--- config.mk ---
export PLATFORM = ihp-sg13g2
export DESIGN_NAME = fetch_unit_flat
export DESIGN_NICKNAME = d
export VERILOG_FILES = /design/src/rtl/fetch_pkg.sv /design/src/rtl/fetch_unit_if.sv /design/src/rtl/fetch_fifo.sv /design/src/rtl/fetch_unit.sv /design/src/flat_wrapper.sv
export SDC_FILE = /design/constraint.sdc
export NUM_CORES = 1
export LEC_CHECK = 0
export BUFFER_PORTS_ARGS = -buffer_cell sg13g2_buf_2
export CAP_MARGIN = 20
export CORE_MARGIN = 20
export CORE_UTILIZATION = 58
export CTS_CLUSTER_SIZE = 4
export DETAILED_ROUTE_END_ITERATION = 8
export MAX_ROUTING_LAYER = Metal4
export PLACE_DENSITY = 0.81
export SKIP_LAST_GASP = 1
export SLEW_MARGIN = 20
export SYNTH_ARGS = -nofsm -noshare
export SYNTH_HDL_FRONTEND = slang
export SYNTH_SLANG_ARGS = --single-unit
export TNS_END_PERCENT = 5
--- constraint.sdc ---
create_clock -name clk -period 5 [get_ports clk]
set_input_delay 0.25 -clock clk [delete_from_list [all_inputs] [get_ports clk]]
set_output_delay 0.25 -clock clk [all_outputs]
set_load 0.02 [all_outputs]
--- src/rtl/fetch_pkg.sv ---
// Shared types for the instruction fetch stage: FSM encoding and the
// prefetch FIFO entry layout (instruction word plus its byte address).
package fetch_pkg;

  localparam int WORD_BYTES   = 4;
  localparam int FETCH_ADDR_W = 15;
  localparam int FETCH_DATA_W = 32;

  typedef enum logic [1:0] {
    IDLE = 2'd0,
    RUN  = 2'd1,
    HOLD = 2'd2
  } fetch_state_t;

  typedef struct packed {
    logic [FETCH_DATA_W-1:0] data;
    logic [FETCH_ADDR_W-1:0] pc;
  } fetch_entry_t;

endpackage

--- src/rtl/fetch_unit_if.sv ---
// Fetch stage bus: ROM request/response side, decode valid/ready side and the
// MBIST/redirect controls. master = fetch unit, slave = its environment.
interface fetch_unit_if #(
  parameter int ADDR_W = 15,
  parameter int DATA_W = 32
);

  logic              rom_req;
  logic [ADDR_W-1:0] rom_addr;
  logic [DATA_W-1:0] rom_rdata;
  logic              rom_ready;
  logic              mbist_en;
  logic              redirect_valid;
  logic [ADDR_W-1:0] redirect_pc;
  logic              instr_valid;
  logic              instr_ready;
  logic [DATA_W-1:0] instr_data;
  logic [ADDR_W-1:0] instr_pc;
  logic              fetch_err;

  modport master (
    output rom_req, rom_addr, instr_valid, instr_data, instr_pc, fetch_err,
    input  rom_rdata, rom_ready, mbist_en, redirect_valid, redirect_pc, instr_ready
  );

  modport slave (
    input  rom_req, rom_addr, instr_valid, instr_data, instr_pc, fetch_err,
    output rom_rdata, rom_ready, mbist_en, redirect_valid, redirect_pc, instr_ready
  );

endinterface

--- src/rtl/fetch_fifo.sv ---
// Prefetch FIFO: push data lands one cycle later, head is read straight from storage;
// push+pop together is legal at any occupancy, flush empties it next cycle.
module fetch_fifo
  import fetch_pkg::*;
#(
  parameter type T     = fetch_entry_t,
  parameter int  DEPTH = 4,
  localparam int PTR_W = $clog2(DEPTH),
  localparam int CNT_W = PTR_W + 1
) (
  input  logic             clk,
  input  logic             rst,
  input  logic             push,
  input  T                 push_dat,
  input  logic             pop,
  input  logic             flush,
  output T                 head_dat,
  output logic [CNT_W-1:0] count,
  output logic             full,
  output logic             empty
);

  T                 mem [DEPTH];
  logic [PTR_W-1:0] rd_ptr;
  logic [PTR_W-1:0] wr_ptr;
  logic             do_push;
  logic             do_pop;

  assign empty    = (count == '0);
  assign full     = (count == CNT_W'(DEPTH));
  assign do_pop   = pop && !empty;
  // a pop in the same cycle frees the slot, so a full FIFO can still accept
  assign do_push  = push && (!full || do_pop);
  assign head_dat = mem[rd_ptr];

  always_ff @(posedge clk or posedge rst) begin
    if (rst) begin
      rd_ptr <= '0;
      wr_ptr <= '0;
      count  <= '0;
    end else if (flush) begin
      rd_ptr <= '0;
      wr_ptr <= '0;
      count  <= '0;
    end else begin
      if (do_push) wr_ptr <= wr_ptr + 1'b1;
      if (do_pop)  rd_ptr <= rd_ptr + 1'b1;
      count <= count + CNT_W'(do_push) - CNT_W'(do_pop);
    end
  end

  always_ff @(posedge clk or posedge rst) begin
    if (rst) begin
      for (int i = 0; i < DEPTH; i++) mem[i] <= '0;
    end else if (do_push && !flush) begin
      mem[wr_ptr] <= push_dat;
    end
  end

endmodule

--- src/rtl/fetch_unit.sv ---
// Instruction fetch: sequential word fetches to the ROM, 2 cycles from rom_req to instr_valid.
// Issue is throttled so buffered + in-flight words never exceed the FIFO; decode stalls via instr_ready.
module fetch_unit
  import fetch_pkg::*;
#(
  parameter int                ADDR_W     = FETCH_ADDR_W,
  parameter int                DATA_W     = FETCH_DATA_W,
  parameter int                FIFO_DEPTH = 4,
  parameter logic [ADDR_W-1:0] RESET_PC   = '0
) (
  input logic          clk,
  input logic          rst,
  fetch_unit_if.master bus
);

  typedef struct packed {
    logic [DATA_W-1:0] data;
    logic [ADDR_W-1:0] pc;
  } entry_t;

  localparam int                CNT_W      = $clog2(FIFO_DEPTH) + 1;
  localparam logic [ADDR_W-1:0] ALIGN_MASK = ~ADDR_W'(WORD_BYTES - 1);

  fetch_state_t      state_q;
  fetch_state_t      state_d;
  logic [ADDR_W-1:0] fetch_pc_q;
  logic [ADDR_W-1:0] inflight_pc_q;
  logic [ADDR_W-1:0] next_deliver_pc;
  logic              inflight_q;
  logic              err_q;

  logic              mbist_entry;
  logic              issue;
  logic              has_room;
  logic              instr_vld;
  logic              push;
  logic              pop;
  logic              flush;

  entry_t            push_dat;
  entry_t            head_dat;
  logic [CNT_W-1:0]  fifo_count;
  logic              fifo_full;
  logic              fifo_empty;

  fetch_fifo #(
    .T     (entry_t),
    .DEPTH (FIFO_DEPTH)
  ) u_fifo (
    .clk      (clk),
    .rst      (rst),
    .push     (push),
    .push_dat (push_dat),
    .pop      (pop),
    .flush    (flush),
    .head_dat (head_dat),
    .count    (fifo_count),
    .full     (fifo_full),
    .empty    (fifo_empty)
  );

  assign push_dat.data = bus.rom_rdata;
  assign push_dat.pc   = inflight_pc_q;

  // A word in flight will occupy a slot next cycle, so reserve it now.
  assign has_room = inflight_q ? (fifo_count < CNT_W'(FIFO_DEPTH - 1)) : !fifo_full;

  // Oldest word decode has not yet taken; MBIST entry rewinds here so nothing is lost.
  assign next_deliver_pc = !fifo_empty ? head_dat.pc :
                           inflight_q  ? inflight_pc_q : fetch_pc_q;

  always_ff @(posedge clk or posedge rst) begin
    if (rst) state_q <= IDLE;
    else     state_q <= state_d;
  end

  always_comb begin
    state_d = state_q;
    if (bus.mbist_en) begin
      state_d = HOLD;
    end else begin
      case (state_q)
        IDLE:    state_d = RUN;
        RUN:     state_d = RUN;
        HOLD:    state_d = RUN;
        default: state_d = IDLE;
      endcase
    end
  end

  always_comb begin
    mbist_entry = bus.mbist_en && (state_q != HOLD);
    issue       = (state_q == RUN) && !bus.mbist_en && !bus.redirect_valid && has_room;
    instr_vld   = !fifo_empty && !bus.mbist_en;
    pop         = instr_vld && bus.instr_ready;
    // redirect or MBIST discards whatever response lands this cycle
    push        = inflight_q && bus.rom_ready && !bus.redirect_valid && !bus.mbist_en;
    flush       = bus.redirect_valid || mbist_entry;
  end

  always_ff @(posedge clk or posedge rst) begin
    if (rst) begin
      fetch_pc_q    <= RESET_PC;
      inflight_q    <= 1'b0;
      inflight_pc_q <= RESET_PC;
      err_q         <= 1'b0;
    end else begin
      inflight_q <= issue;
      if (issue) inflight_pc_q <= fetch_pc_q;
      if (inflight_q && !bus.rom_ready) err_q <= 1'b1;

      if (bus.redirect_valid)  fetch_pc_q <= bus.redirect_pc & ALIGN_MASK;
      else if (mbist_entry)    fetch_pc_q <= next_deliver_pc;
      else if (issue)          fetch_pc_q <= fetch_pc_q + ADDR_W'(WORD_BYTES);
    end
  end

  assign bus.rom_req     = issue;
  assign bus.rom_addr    = fetch_pc_q;
  assign bus.instr_valid = instr_vld;
  assign bus.instr_data  = head_dat.data;
  assign bus.instr_pc    = head_dat.pc;
  assign bus.fetch_err   = err_q;

endmodule

--- src/flat_wrapper.sv ---
// flat-port wrapper written by rule: the top's interface ports become plain ports
module fetch_unit_flat import fetch_pkg::*;
#(
  parameter int                ADDR_W     = FETCH_ADDR_W,
  parameter int                DATA_W     = FETCH_DATA_W,
  parameter int                FIFO_DEPTH = 4,
  parameter logic [ADDR_W-1:0] RESET_PC   = '0
)
  (clk, rst, bus_rom_req, bus_rom_addr, bus_instr_valid, bus_instr_data, bus_instr_pc, bus_fetch_err, bus_rom_rdata, bus_rom_ready, bus_mbist_en, bus_redirect_valid, bus_redirect_pc, bus_instr_ready);
  fetch_unit_if #(.ADDR_W(ADDR_W), .DATA_W(DATA_W)) bus_i ();
  input logic clk;
  input logic rst;
  output wire logic [$bits(bus_i.rom_req)-1:0] bus_rom_req;
  output wire logic [$bits(bus_i.rom_addr)-1:0] bus_rom_addr;
  output wire logic [$bits(bus_i.instr_valid)-1:0] bus_instr_valid;
  output wire logic [$bits(bus_i.instr_data)-1:0] bus_instr_data;
  output wire logic [$bits(bus_i.instr_pc)-1:0] bus_instr_pc;
  output wire logic [$bits(bus_i.fetch_err)-1:0] bus_fetch_err;
  input wire logic [$bits(bus_i.rom_rdata)-1:0] bus_rom_rdata;
  input wire logic [$bits(bus_i.rom_ready)-1:0] bus_rom_ready;
  input wire logic [$bits(bus_i.mbist_en)-1:0] bus_mbist_en;
  input wire logic [$bits(bus_i.redirect_valid)-1:0] bus_redirect_valid;
  input wire logic [$bits(bus_i.redirect_pc)-1:0] bus_redirect_pc;
  input wire logic [$bits(bus_i.instr_ready)-1:0] bus_instr_ready;
  assign bus_rom_req = bus_i.rom_req;
  assign bus_rom_addr = bus_i.rom_addr;
  assign bus_instr_valid = bus_i.instr_valid;
  assign bus_instr_data = bus_i.instr_data;
  assign bus_instr_pc = bus_i.instr_pc;
  assign bus_fetch_err = bus_i.fetch_err;
  assign bus_i.rom_rdata = bus_rom_rdata;
  assign bus_i.rom_ready = bus_rom_ready;
  assign bus_i.mbist_en = bus_mbist_en;
  assign bus_i.redirect_valid = bus_redirect_valid;
  assign bus_i.redirect_pc = bus_redirect_pc;
  assign bus_i.instr_ready = bus_instr_ready;
  fetch_unit #(.ADDR_W(ADDR_W), .DATA_W(DATA_W), .FIFO_DEPTH(FIFO_DEPTH), .RESET_PC(RESET_PC)) u_core (.clk(clk), .rst(rst), .bus(bus_i));
endmodule
==> results of run 1 <==
-- layout make-up --
cell class / count / share of cell area, %
clock buffers: 81 / 15.20
flip-flops and latches: 229 / 46.67
clock inverters: 2 / 0.05284
repair buffers: 211 / 7.239
multi-input cells: 436 / 30.45
inverters: 17 / 0.3850
-- synth_stat cells (2+ instances only) --
master,instances
a21oi_1,18
nand3_1,11
nor4_1,4
nor2b_1,4
nand2_1,20
or2_1,6
o21ai_1,26
and3_1,4
buf_1,16
nor3_2,3
buf_4,8
nor2_1,21
nor3_1,4
or3_1,2
or4_1,2
a21o_1,8
buf_2,19
buf_8,18
mux2_1,204
nand2b_1,12
nand4_1,5
dfrbpq_1,229
a221oi_1,9
xnor2_1,3
a22oi_1,8
mux4_1,47
nand3b_1,6
inv_1,17
and4_1,2
and2_1,3
buf_16,4
-- state kept, by name, summed over array words and instances (netlist names) --
| signal | flops |
|---|---|
| u_core.u_fifo.rd_ptr | 2 |
| u_core.inflight_q | 1 |
| u_core.u_fifo.mem | 188 |
| u_core.u_fifo.wr_ptr | 2 |
| u_core.state_q | 2 |
| u_core.bus.fetch_err | 1 |
| u_core.inflight_pc_q | 15 |
| u_core.bus.rom_addr | 15 |
| u_core.u_fifo.count | 3 |
-- through the flow --
stage	util (%)	power [W]	hold slack [ps]	instance area [sq um]
3_3_place_gp	62.37	0.002955	277.1	20370
4_1_cts	73.59	0.006088	44.82	24040
6_report	73.59	0.006081	78.73	24040
3_5_place_dp	62.37	0.002972	283.9	20370
2_1_floorplan	-	0.002876	272.5	19640
5_1_grt	73.59	0.006206	47.98	24040
-- power groups by stage --
stage	combinational (W)	clock (W)	sequential, W
5_1_grt	0.000310	0.00321	0.00268
6_report	0.000286	0.00312	0.00267
2_1_floorplan	0.000185	0	0.00269
3_3_place_gp	0.000277	0	0.00268
4_1_cts	0.000289	0.00313	0.00267
3_5_place_dp	0.000285	0	0.00269
-- kinds of logic (layout without fill, tap and decap cells) --
group | count (synthesis) | count (layout) | share of synthesized area, %
flip-flops | 229 | 229 | 57.12
XOR/XNOR | 4 | 4 | 0.2956
AND/OR/NAND/NOR | 112 | 112 | 5.349
buffers and inverters | 82 | 311 | 5.617
multiplexers | 251 | 251 | 27.96
AO/OA/AOI/OAI | 69 | 69 | 3.657
-- cell usage in the layout, fill, tap and decap left out, types with 12 or more instances in the layout --
master / netlist / final
buf_1: 16 / 96
inv_1: 17 / 18
buf_16: 4 / 80
o21ai_1: 26 / 26
mux4_1: 47 / 47
mux2_1: 204 / 204
nand2b_1: 12 / 12
buf_2: 19 / 115
nand2_1: 20 / 20
a21oi_1: 18 / 18
nor2_1: 21 / 21
dfrbpq_1: 229 / 229
-- how the worst max path moves through the flow --
stage / startpoint / end / slack, ps / cells after the start
2_1_floorplan: rst / u_core.bus.fetch_err / 670 / 1
5_1_grt: u_core.u_fifo.rd_ptr[0] / bus_instr_data[1] / 2290 / 5
4_1_cts: u_core.u_fifo.rd_ptr[0] / bus_instr_data[1] / 2420 / 5
3_3_place_gp: bus_mbist_en / u_core.u_fifo.mem[161] / 2710 / 10
6_report: u_core.u_fifo.rd_ptr[0] / bus_instr_data[9] / 2460 / 5
3_5_place_dp: bus_mbist_en / u_core.u_fifo.mem[171] / 2650 / 10
-- layer usage --
layer,up-vias,global-route usage (%),part of all wire (%)
Metal1,3430,-,-
Metal2,3413,25.43,53
Metal3,181,15.12,44
Metal4,0,0.09554,2.6
Metal5,-,-,0
==> flow_summary.toml, run 1 <==
[hold_path]
hp-class = "input pin to flip-flop"
whs_endpoint = "u_core.u_fifo.mem[38]"
whs_path_depth = 2
min-delay-start = "bus_rom_rdata[23]"

[placement]
place_ws_ps = 2650
gp_congestion = 0.6742
port-buffer-count = 115
dp_hpwl_microns = 26410
dp_cells = 893

[drt]
drt-pass1-iter-count = 5
metal4_length_microns = 969
drtAntennaViolNets = 0
drtIter0Drc = 357
wirelength_microns = 37240
viasPerCell = 7.197
route.layer.metal2.wl_microns = 19920
vias = 7024
wl_per_cell_microns = 38.16
metal3WireLength_microns = 16350
drc = 0

[synthesis]
seq_area_frac_synth_pct = 57.12
synth_cell_types = 35
yosysTopAreaCell = "dfrbpq_1"
synth_top_area_share_pct = 57.12
synth_fp_nets = 800
yosysWarnings = 1
syn_inst = 747
syn_area_sq_um = 19640
synth_ff_type = "dfrbpq_1"
synth_area_leaders = "dfrbpq_1 57%, mux2_1 19%, mux4_1 9.1%"
avgSynthCellArea_sq_um = 26.29
synth_seq_cells = 229

[global_route]
gr-total-overflow = 0
grt_max_degree = 17
antenna_found_initial = 0
first_global_vias = 7706
grt_use_total_pct = 13.68
grt_pass1_wl_microns = 58100

[die]
start_util_pct = 60.14
tap_cells = 0
die_area_sq_um = 50190
die_w_microns = 224.0
fp.dieH_microns = 224.0
io-pin-count = 118
rows = 47
fp.coreArea_sq_um = 32660

[final_layout]
nFillCells = 1143
area_growth_syn_to_layout_pct = 22.37
drive_gt1_share_pct = 20.80
seq_area_sq_um = 11220
n_antenna_cell = 0
final-instance-count-excl-fill = 976
nNetsFinal = 1023
multi_input_area_sq_um = 7319

[power_and_ir_drop]
seqPwrFrac_pct = 44.0
clockPowerShare_pct = 51.3
p_leak_nw = 785.2
netSwitchingPower_w = 0.001011
p_int_w = 0.005069
peakVddDrop_v = 0.004267
swShare_pct = 16.63
combinationalPowerShare_pct = 4.7
powerDensity_nw_per_um2 = 253.0

[sta]
layout_setup_ws_ps = 2461
finalClockSkew_ps = 7.823
slew_headroom_pct = 82.30
max_freq_ghz = 0.3939
rsz0062_at_grt = "no"
finalHoldViolations = 0
maxSlewViolCount = 0
finalSetupTns_ps = 0
drv_fanout = 1
setup_viol = 0
timing.final.crit_share_pct = 50.78
period_minus_slack_ps = 2539
tightestPinTransition_ps = 443.9

[worst_setup_path]
critPathCaptureType = "primary output"
worstPathCellList = "buf_1 -> buf_1 -> buf_1 -> mux4_1 -> buf_2"
timing.rr.start = "u_core.inflight_q"
critPathMaxFanout = 8
critPathKind = "flip-flop to primary output"
worstPathRequired_ps = 4750
reg2reg_to = "u_core.u_fifo.mem[173]"
critical-path-max-stage-delay_ps = 430
ff2ff_setup_slack_ps = 2670
cp_slowest_cell = "buf_1"
rr_worst_depth = 9
crit_arrival_ps = 2290
cp-start-kind = "flip-flop"
path_buf_inv = 4
cp_common_cell = "buf_1"
critPathTopFamily = "buffers and inverters"

[clocking]
cts-buffers-inserted = 75
post_cts_resized = 0
clock_path_buffers = 3
cts_htree_levels = 4
holdBufCountCts = 0
cts_root_buf = "buf_8"
cts_tree = "done"
clkLatencyLatePin_ps = 390
clkSlewWorstSetupHoldPaths_ps = 20
postCtsSetupBuffers = 0
clkSinkCount = 229

[run_status]
violations = "fanout limit"
status = "finished, violations left"

[flow_run]
cap_viol_max_count = 0
No activity file was read; power rests on OpenSTA's default activity.
==> inputs of run 2 (changes only) <==
==> constraint.sdc (replaced) <==
create_clock -name clk -period 2.6 [get_ports clk]
set_input_delay 0.13 -clock clk [delete_from_list [all_inputs] [get_ports clk]]
set_output_delay 0.13 -clock clk [all_outputs]
set_load 0.02 [all_outputs]
==> run 2 against run 1 <==
Count of clock-buffer cells in the layout stayed put. Largest power group unchanged. Cell count is 4.4% higher. Flip-flop and latch count stayed put. Utilization is 2.1 points higher. Clock power is 92% higher. The run still ends with fanout limit unresolved. Largest cell class unchanged. Register-to-register slack worse by 1900 ps.
==> flow_summary.toml, run 2 (synthesized netlist as in run 1, its figures left out) <==
[worst_setup_path]
critPathCaptureType = "primary output"
critPathMaxFanout = 8
cp-start-kind = "flip-flop"
critPathKind = "flip-flop to primary output"
crit_arrival_ps = 2020
worstPathRequired_ps = 2470

[sta]
rsz0062_at_grt = "no"
drv_fanout = 1
period_minus_slack_ps = 2145
layout_setup_ws_ps = 454.8
max_freq_ghz = 0.4661
maxSlewViolCount = 0
finalClockSkew_ps = 8.087
timing.final.crit_share_pct = 82.51
setup_viol = 0
slew_headroom_pct = 80.35
finalHoldViolations = 0
finalSetupTns_ps = 0
tightestPinTransition_ps = 492.8

[drt]
drc = 0
drtIter0Drc = 360
vias = 7265
wirelength_microns = 38150
viasPerCell = 7.130
drt-pass1-iter-count = 4
drtAntennaViolNets = 0
wl_per_cell_microns = 37.44

[final_layout]
largest_reg_flops = 188
final_cell_mix = "229 x dfrbpq_1, 204 x mux2_1, 122 x buf_2"
n_antenna_cell = 0
regMostFlops = "u_core.u_fifo.mem"
nFillCells = 1105
multi_input_area_sq_um = 7319
drive_gt1_share_pct = 20.71
layout_commonest_cell = "dfrbpq_1"
seq_area_sq_um = 11220
nNetsFinal = 1066
final_area_sq_um = 24720
area_growth_syn_to_layout_pct = 25.88

[clocking]
cts-buffers-inserted = 75
clkSlewWorstSetupHoldPaths_ps = 20
post_cts_resized = 0
clock_path_buffers = 3
cts_root_buf = "buf_8"
cts_htree_levels = 4
cts_tree = "done"
clkSinkCount = 229
holdBufCountCts = 40
clkLatencyLatePin_ps = 390
postCtsSetupBuffers = 0

[die]
rows = 47
tap_cells = 0
die_area_sq_um = 50190
die_w_microns = 224.0
fp.coreArea_sq_um = 32660
start_util_pct = 60.14
fp.dieH_microns = 224.0
io-pin-count = 118

[run_status]
violations = "fanout limit"
status = "finished, violations left"

[global_route]
antenna_found_initial = 0
grt_max_degree = 17
grt_use_total_pct = 13.97
grt_pass1_wl_microns = 59610
first_global_vias = 8018
gr-total-overflow = 0

[placement]
placed_area_sq_um = 20410
gp_congestion = 0.6661
port-buffer-count = 115
place_ws_ps = 791.4
dp_hpwl_microns = 26310

[power_and_ir_drop]
p_leak_nw = 758.1
peakVddDrop_v = 0.007228
power_w = 0.01172
powerDensity_nw_per_um2 = 473.8

[flow_run]
cap_viol_max_count = 0

[hold_path]
hp-class = "input pin to flip-flop"
==> run 2: cell types whose count changed in the layout (fill, tap and decap cells not counted), sizes merged <==
cell         before  now
buf             292  295
dlygate4sd3       0   40
==> run 2: metal layers <==
layer	track usage, %	vias to the layer above	wire (microns)
Metal5	-	-	0
Metal4	0.05211	0	1049
Metal3	15.91	177	16800
Metal2	25.38	3568	20300
Metal1	-	3520	-
==> run 2: final cells by class <==
type | count | share of cell area, %
clock buffers | 81 | 14.77
clock inverters | 2 | 0.05137
inverters | 17 | 0.3816
multi-input cells | 436 | 29.60
flip-flops and latches | 229 | 45.37
repair buffers | 254 | 9.819
==> run 2: stage by stage <==
step           cells  hold WS, ps  utilization (%)
2_1_floorplan    747        162.2                -
3_3_place_gp     896        276.4            62.48
3_5_place_dp     896        284.7            62.48
4_1_cts         1019       0.4933            75.70
5_1_grt         1019        12.46            75.70
6_report        1019        19.98            75.70
==> run 2: critical path, cell delays in order (launching register included) <==
cell	delay [ps]
dfrbpq_1	320
buf_1	360
buf_1	460
mux4_1	360
buf_2	120
==> run 2: final timing paths <==
check                                         from                 endpoint  slack [ps]  cells past startpoint
setup / recovery           u_core.u_fifo.rd_ptr[0]        bus_instr_data[0]         450                      4
hold / removal                  bus_redirect_pc[4]   u_core.bus.rom_addr[4]          20                      4
setup reg to reg                 u_core.inflight_q    u_core.u_fifo.mem[73]         770                      6
hold reg to reg               u_core.bus.fetch_err     u_core.bus.fetch_err         290                      1
max in group asynchronous                      rst   u_core.u_fifo.mem[151]        1640                      6
min in group asynchronous                      rst  u_core.inflight_pc_q[1]         200                      3
==> run 2: report_power, final <==
group | internal, W | total (W) | switching [W]
registers | 0.00501 | 0.00514 | 0.000128
logic | 0.000292 | 0.000591 | 0.000299
clock network | 0.00448 | 0.00599 | 0.00151
total | 0.00978 | 0.0117 | 0.00193
==> inputs of run 3 (changes only) <==
--- a/config.mk
+++ b/config.mk
@@ -8,11 +8,11 @@
 export BUFFER_PORTS_ARGS = -buffer_cell sg13g2_buf_2
 export CAP_MARGIN = 20
 export CORE_MARGIN = 20
-export CORE_UTILIZATION = 58
+export CORE_UTILIZATION = 53
 export CTS_CLUSTER_SIZE = 4
 export DETAILED_ROUTE_END_ITERATION = 8
 export MAX_ROUTING_LAYER = Metal4
-export PLACE_DENSITY = 0.81
+export PLACE_DENSITY = 0.78
 export SKIP_LAST_GASP = 1
 export SLEW_MARGIN = 20
 export SYNTH_ARGS = -nofsm -noshare
==> constraint.sdc (replaced) <==
create_clock -name clk -period 1.74 [get_ports clk]
set_input_delay 0.087 -clock clk [delete_from_list [all_inputs] [get_ports clk]]
set_output_delay 0.087 -clock clk [all_outputs]
set_load 0.02 [all_outputs]
==> run 3 against run 2 <==
The run still ends with fanout limit unresolved. Clock power rose by 49%. Flip-flop and latch count unchanged. Critical endpoint is now bus_instr_data[27]. Worst hold slack better by 9.8 ps. Largest power group unchanged. Sequential power increased by 49%. Die area grew 7.7%.
==> flow_summary.toml, run 3 (synthesized netlist as in run 1, its figures left out) <==
[run_status]
status = "finished, violations left"
violations = "fanout limit"

[power_and_ir_drop]
peakVddDrop_v = 0.009306
powerDensity_nw_per_um2 = 698.5
p_leak_nw = 964.6

[sta]
period_minus_slack_ps = 1628
layout_setup_ws_ps = 112.4
finalClockSkew_ps = 9.015
tightestPinTransition_ps = 457.9
rsz0062_at_grt = "yes"
slew_headroom_pct = 81.74
max_freq_ghz = 0.6144
drv_fanout = 1
timing.final.crit_share_pct = 93.54
finalHoldViolations = 0
maxSlewViolCount = 0
setup_viol = 0
timing.hold.ws_ps = 29.79

[drt]
wl_per_cell_microns = 34.32
vias = 6895
drc = 0
route.layer.metal2.wl_microns = 18940
metal4_length_microns = 488
drtIter0Drc = 318
highest_layer = "Metal4"
metal3WireLength_microns = 16430
viasPerCell = 6.598
drtAntennaViolNets = 0
drt-pass1-iter-count = 5
wirelength_microns = 35860

[die]
die_area_sq_um = 54060
fp.coreArea_sq_um = 36290
start_util_pct = 54.13
tap_cells = 0
rows = 50
fp.dieH_microns = 232.5
io-pin-count = 118
die_w_microns = 232.5

[worst_setup_path]
critPathKind = "flip-flop to primary output"
cp_common_cell = "buf_1"
critPathCaptureType = "primary output"
critPathMaxFanout = 8
path_buf_inv = 3
critical-path-max-stage-delay_ps = 300
cp_slowest_cell = "dfrbpq_1"
cp-start-kind = "flip-flop"
crit_arrival_ps = 1540
cp.depth = 4
worstPathRequired_ps = 1650
worstPathCellList = "buf_1 -> buf_1 -> mux4_1 -> buf_2"
critPathTopFamily = "buffers and inverters"
rr_worst_depth = 6

[final_layout]
drive_gt1_share_pct = 21.91
largest_reg_flops = 188
n_antenna_cell = 0
layout_commonest_cell = "dfrbpq_1"
regMostFlops = "u_core.u_fifo.mem"
final_area_sq_um = 25060
final-instance-count-excl-fill = 1045
final_cell_mix = "228 x dfrbpq_1, 204 x mux2_1, 131 x buf_2"
area_growth_syn_to_layout_pct = 27.58
nNetsFinal = 1092
final_core_util_pct = 69.05

[clocking]
cts_root_buf = "buf_8"
postCtsSetupBuffers = 0
clock_path_buffers = 3
cts-buffers-inserted = 75
cts_htree_levels = 4
cts_tree = "done"
clkSlewWorstSetupHoldPaths_ps = 20
clkLatencyLatePin_ps = 390
clkSinkCount = 229

[global_route]
first_global_vias = 7732
grt_pass1_wl_microns = 56530
antenna_found_initial = 0
gr-total-overflow = 0
grt_use_total_pct = 12.33
grt_max_degree = 17

[placement]
dp_hpwl_microns = 24710
gp_congestion = 0.6673
dp_cells = 917
placed_area_sq_um = 20650
port-buffer-count = 115
place_ws_ps = 212.9

[hold_path]
hp-class = "input pin to flip-flop"
whs_path_depth = 4

[flow_run]
cap_viol_max_count = 0
run 3: cell type report:
type / instances / area, sq um
multi-input cells: 436 / 7319
repair buffers: 280 / 2754
fillers: 1394 / 11230
inverters: 17 / 97.98
clock inverters: 2 / 12.70
flip-flops and latches: 229 / 11220
clock buffers: 81 / 3652
run 3: final timing paths:
kind,from,to,slack (ps)
setup reg to reg,u_core.state_q[0],u_core.bus.rom_addr[5],200
hold / removal,bus_redirect_pc[6],u_core.bus.rom_addr[6],30
max in group asynchronous,rst,u_core.u_fifo.mem[81],1090
hold reg to reg,u_core.bus.fetch_err,u_core.bus.fetch_err,280
min in group asynchronous,rst,u_core.u_fifo.mem[0],90
setup / recovery,u_core.u_fifo.rd_ptr[1],bus_instr_data[27],110
run 3: timing repair:
item,in CTS,in global routing
endpoints found under the setup margin,15,15
hold buffers,45,0
hold endpoints to repair,141,0
gates cloned,0,0
resized for setup,3,1
run 3: per-stage QoR:
step	power, W	setup TNS [ps]
2_1_floorplan	0.008194	0
3_3_place_gp	0.008511	0
3_5_place_dp	0.008531	0
4_1_cts	0.01753	-83.98
5_1_grt	0.01788	-10.80
6_report	0.01750	0
run 3: power by group:
part           internal [W]  switching, W  total [W]
clock               0.00669       0.00225    0.00894
combinational      0.000447      0.000438   0.000885
sequential          0.00749      0.000187    0.00767
total                0.0146       0.00287     0.0175
run 3: layer usage:
layer / vias to the layer above / global-route usage, %
Metal1: 3562 / -
Metal2: 3250 / 21.85
Metal3: 83 / 14.53
Metal4: 0 / 0
Metal5: - / -
run 3: tightest hold or removal path: stages:
cell,delay (ps)
buf_2,60
a22oi_1,80
a21oi_1,70
a21o_1,80
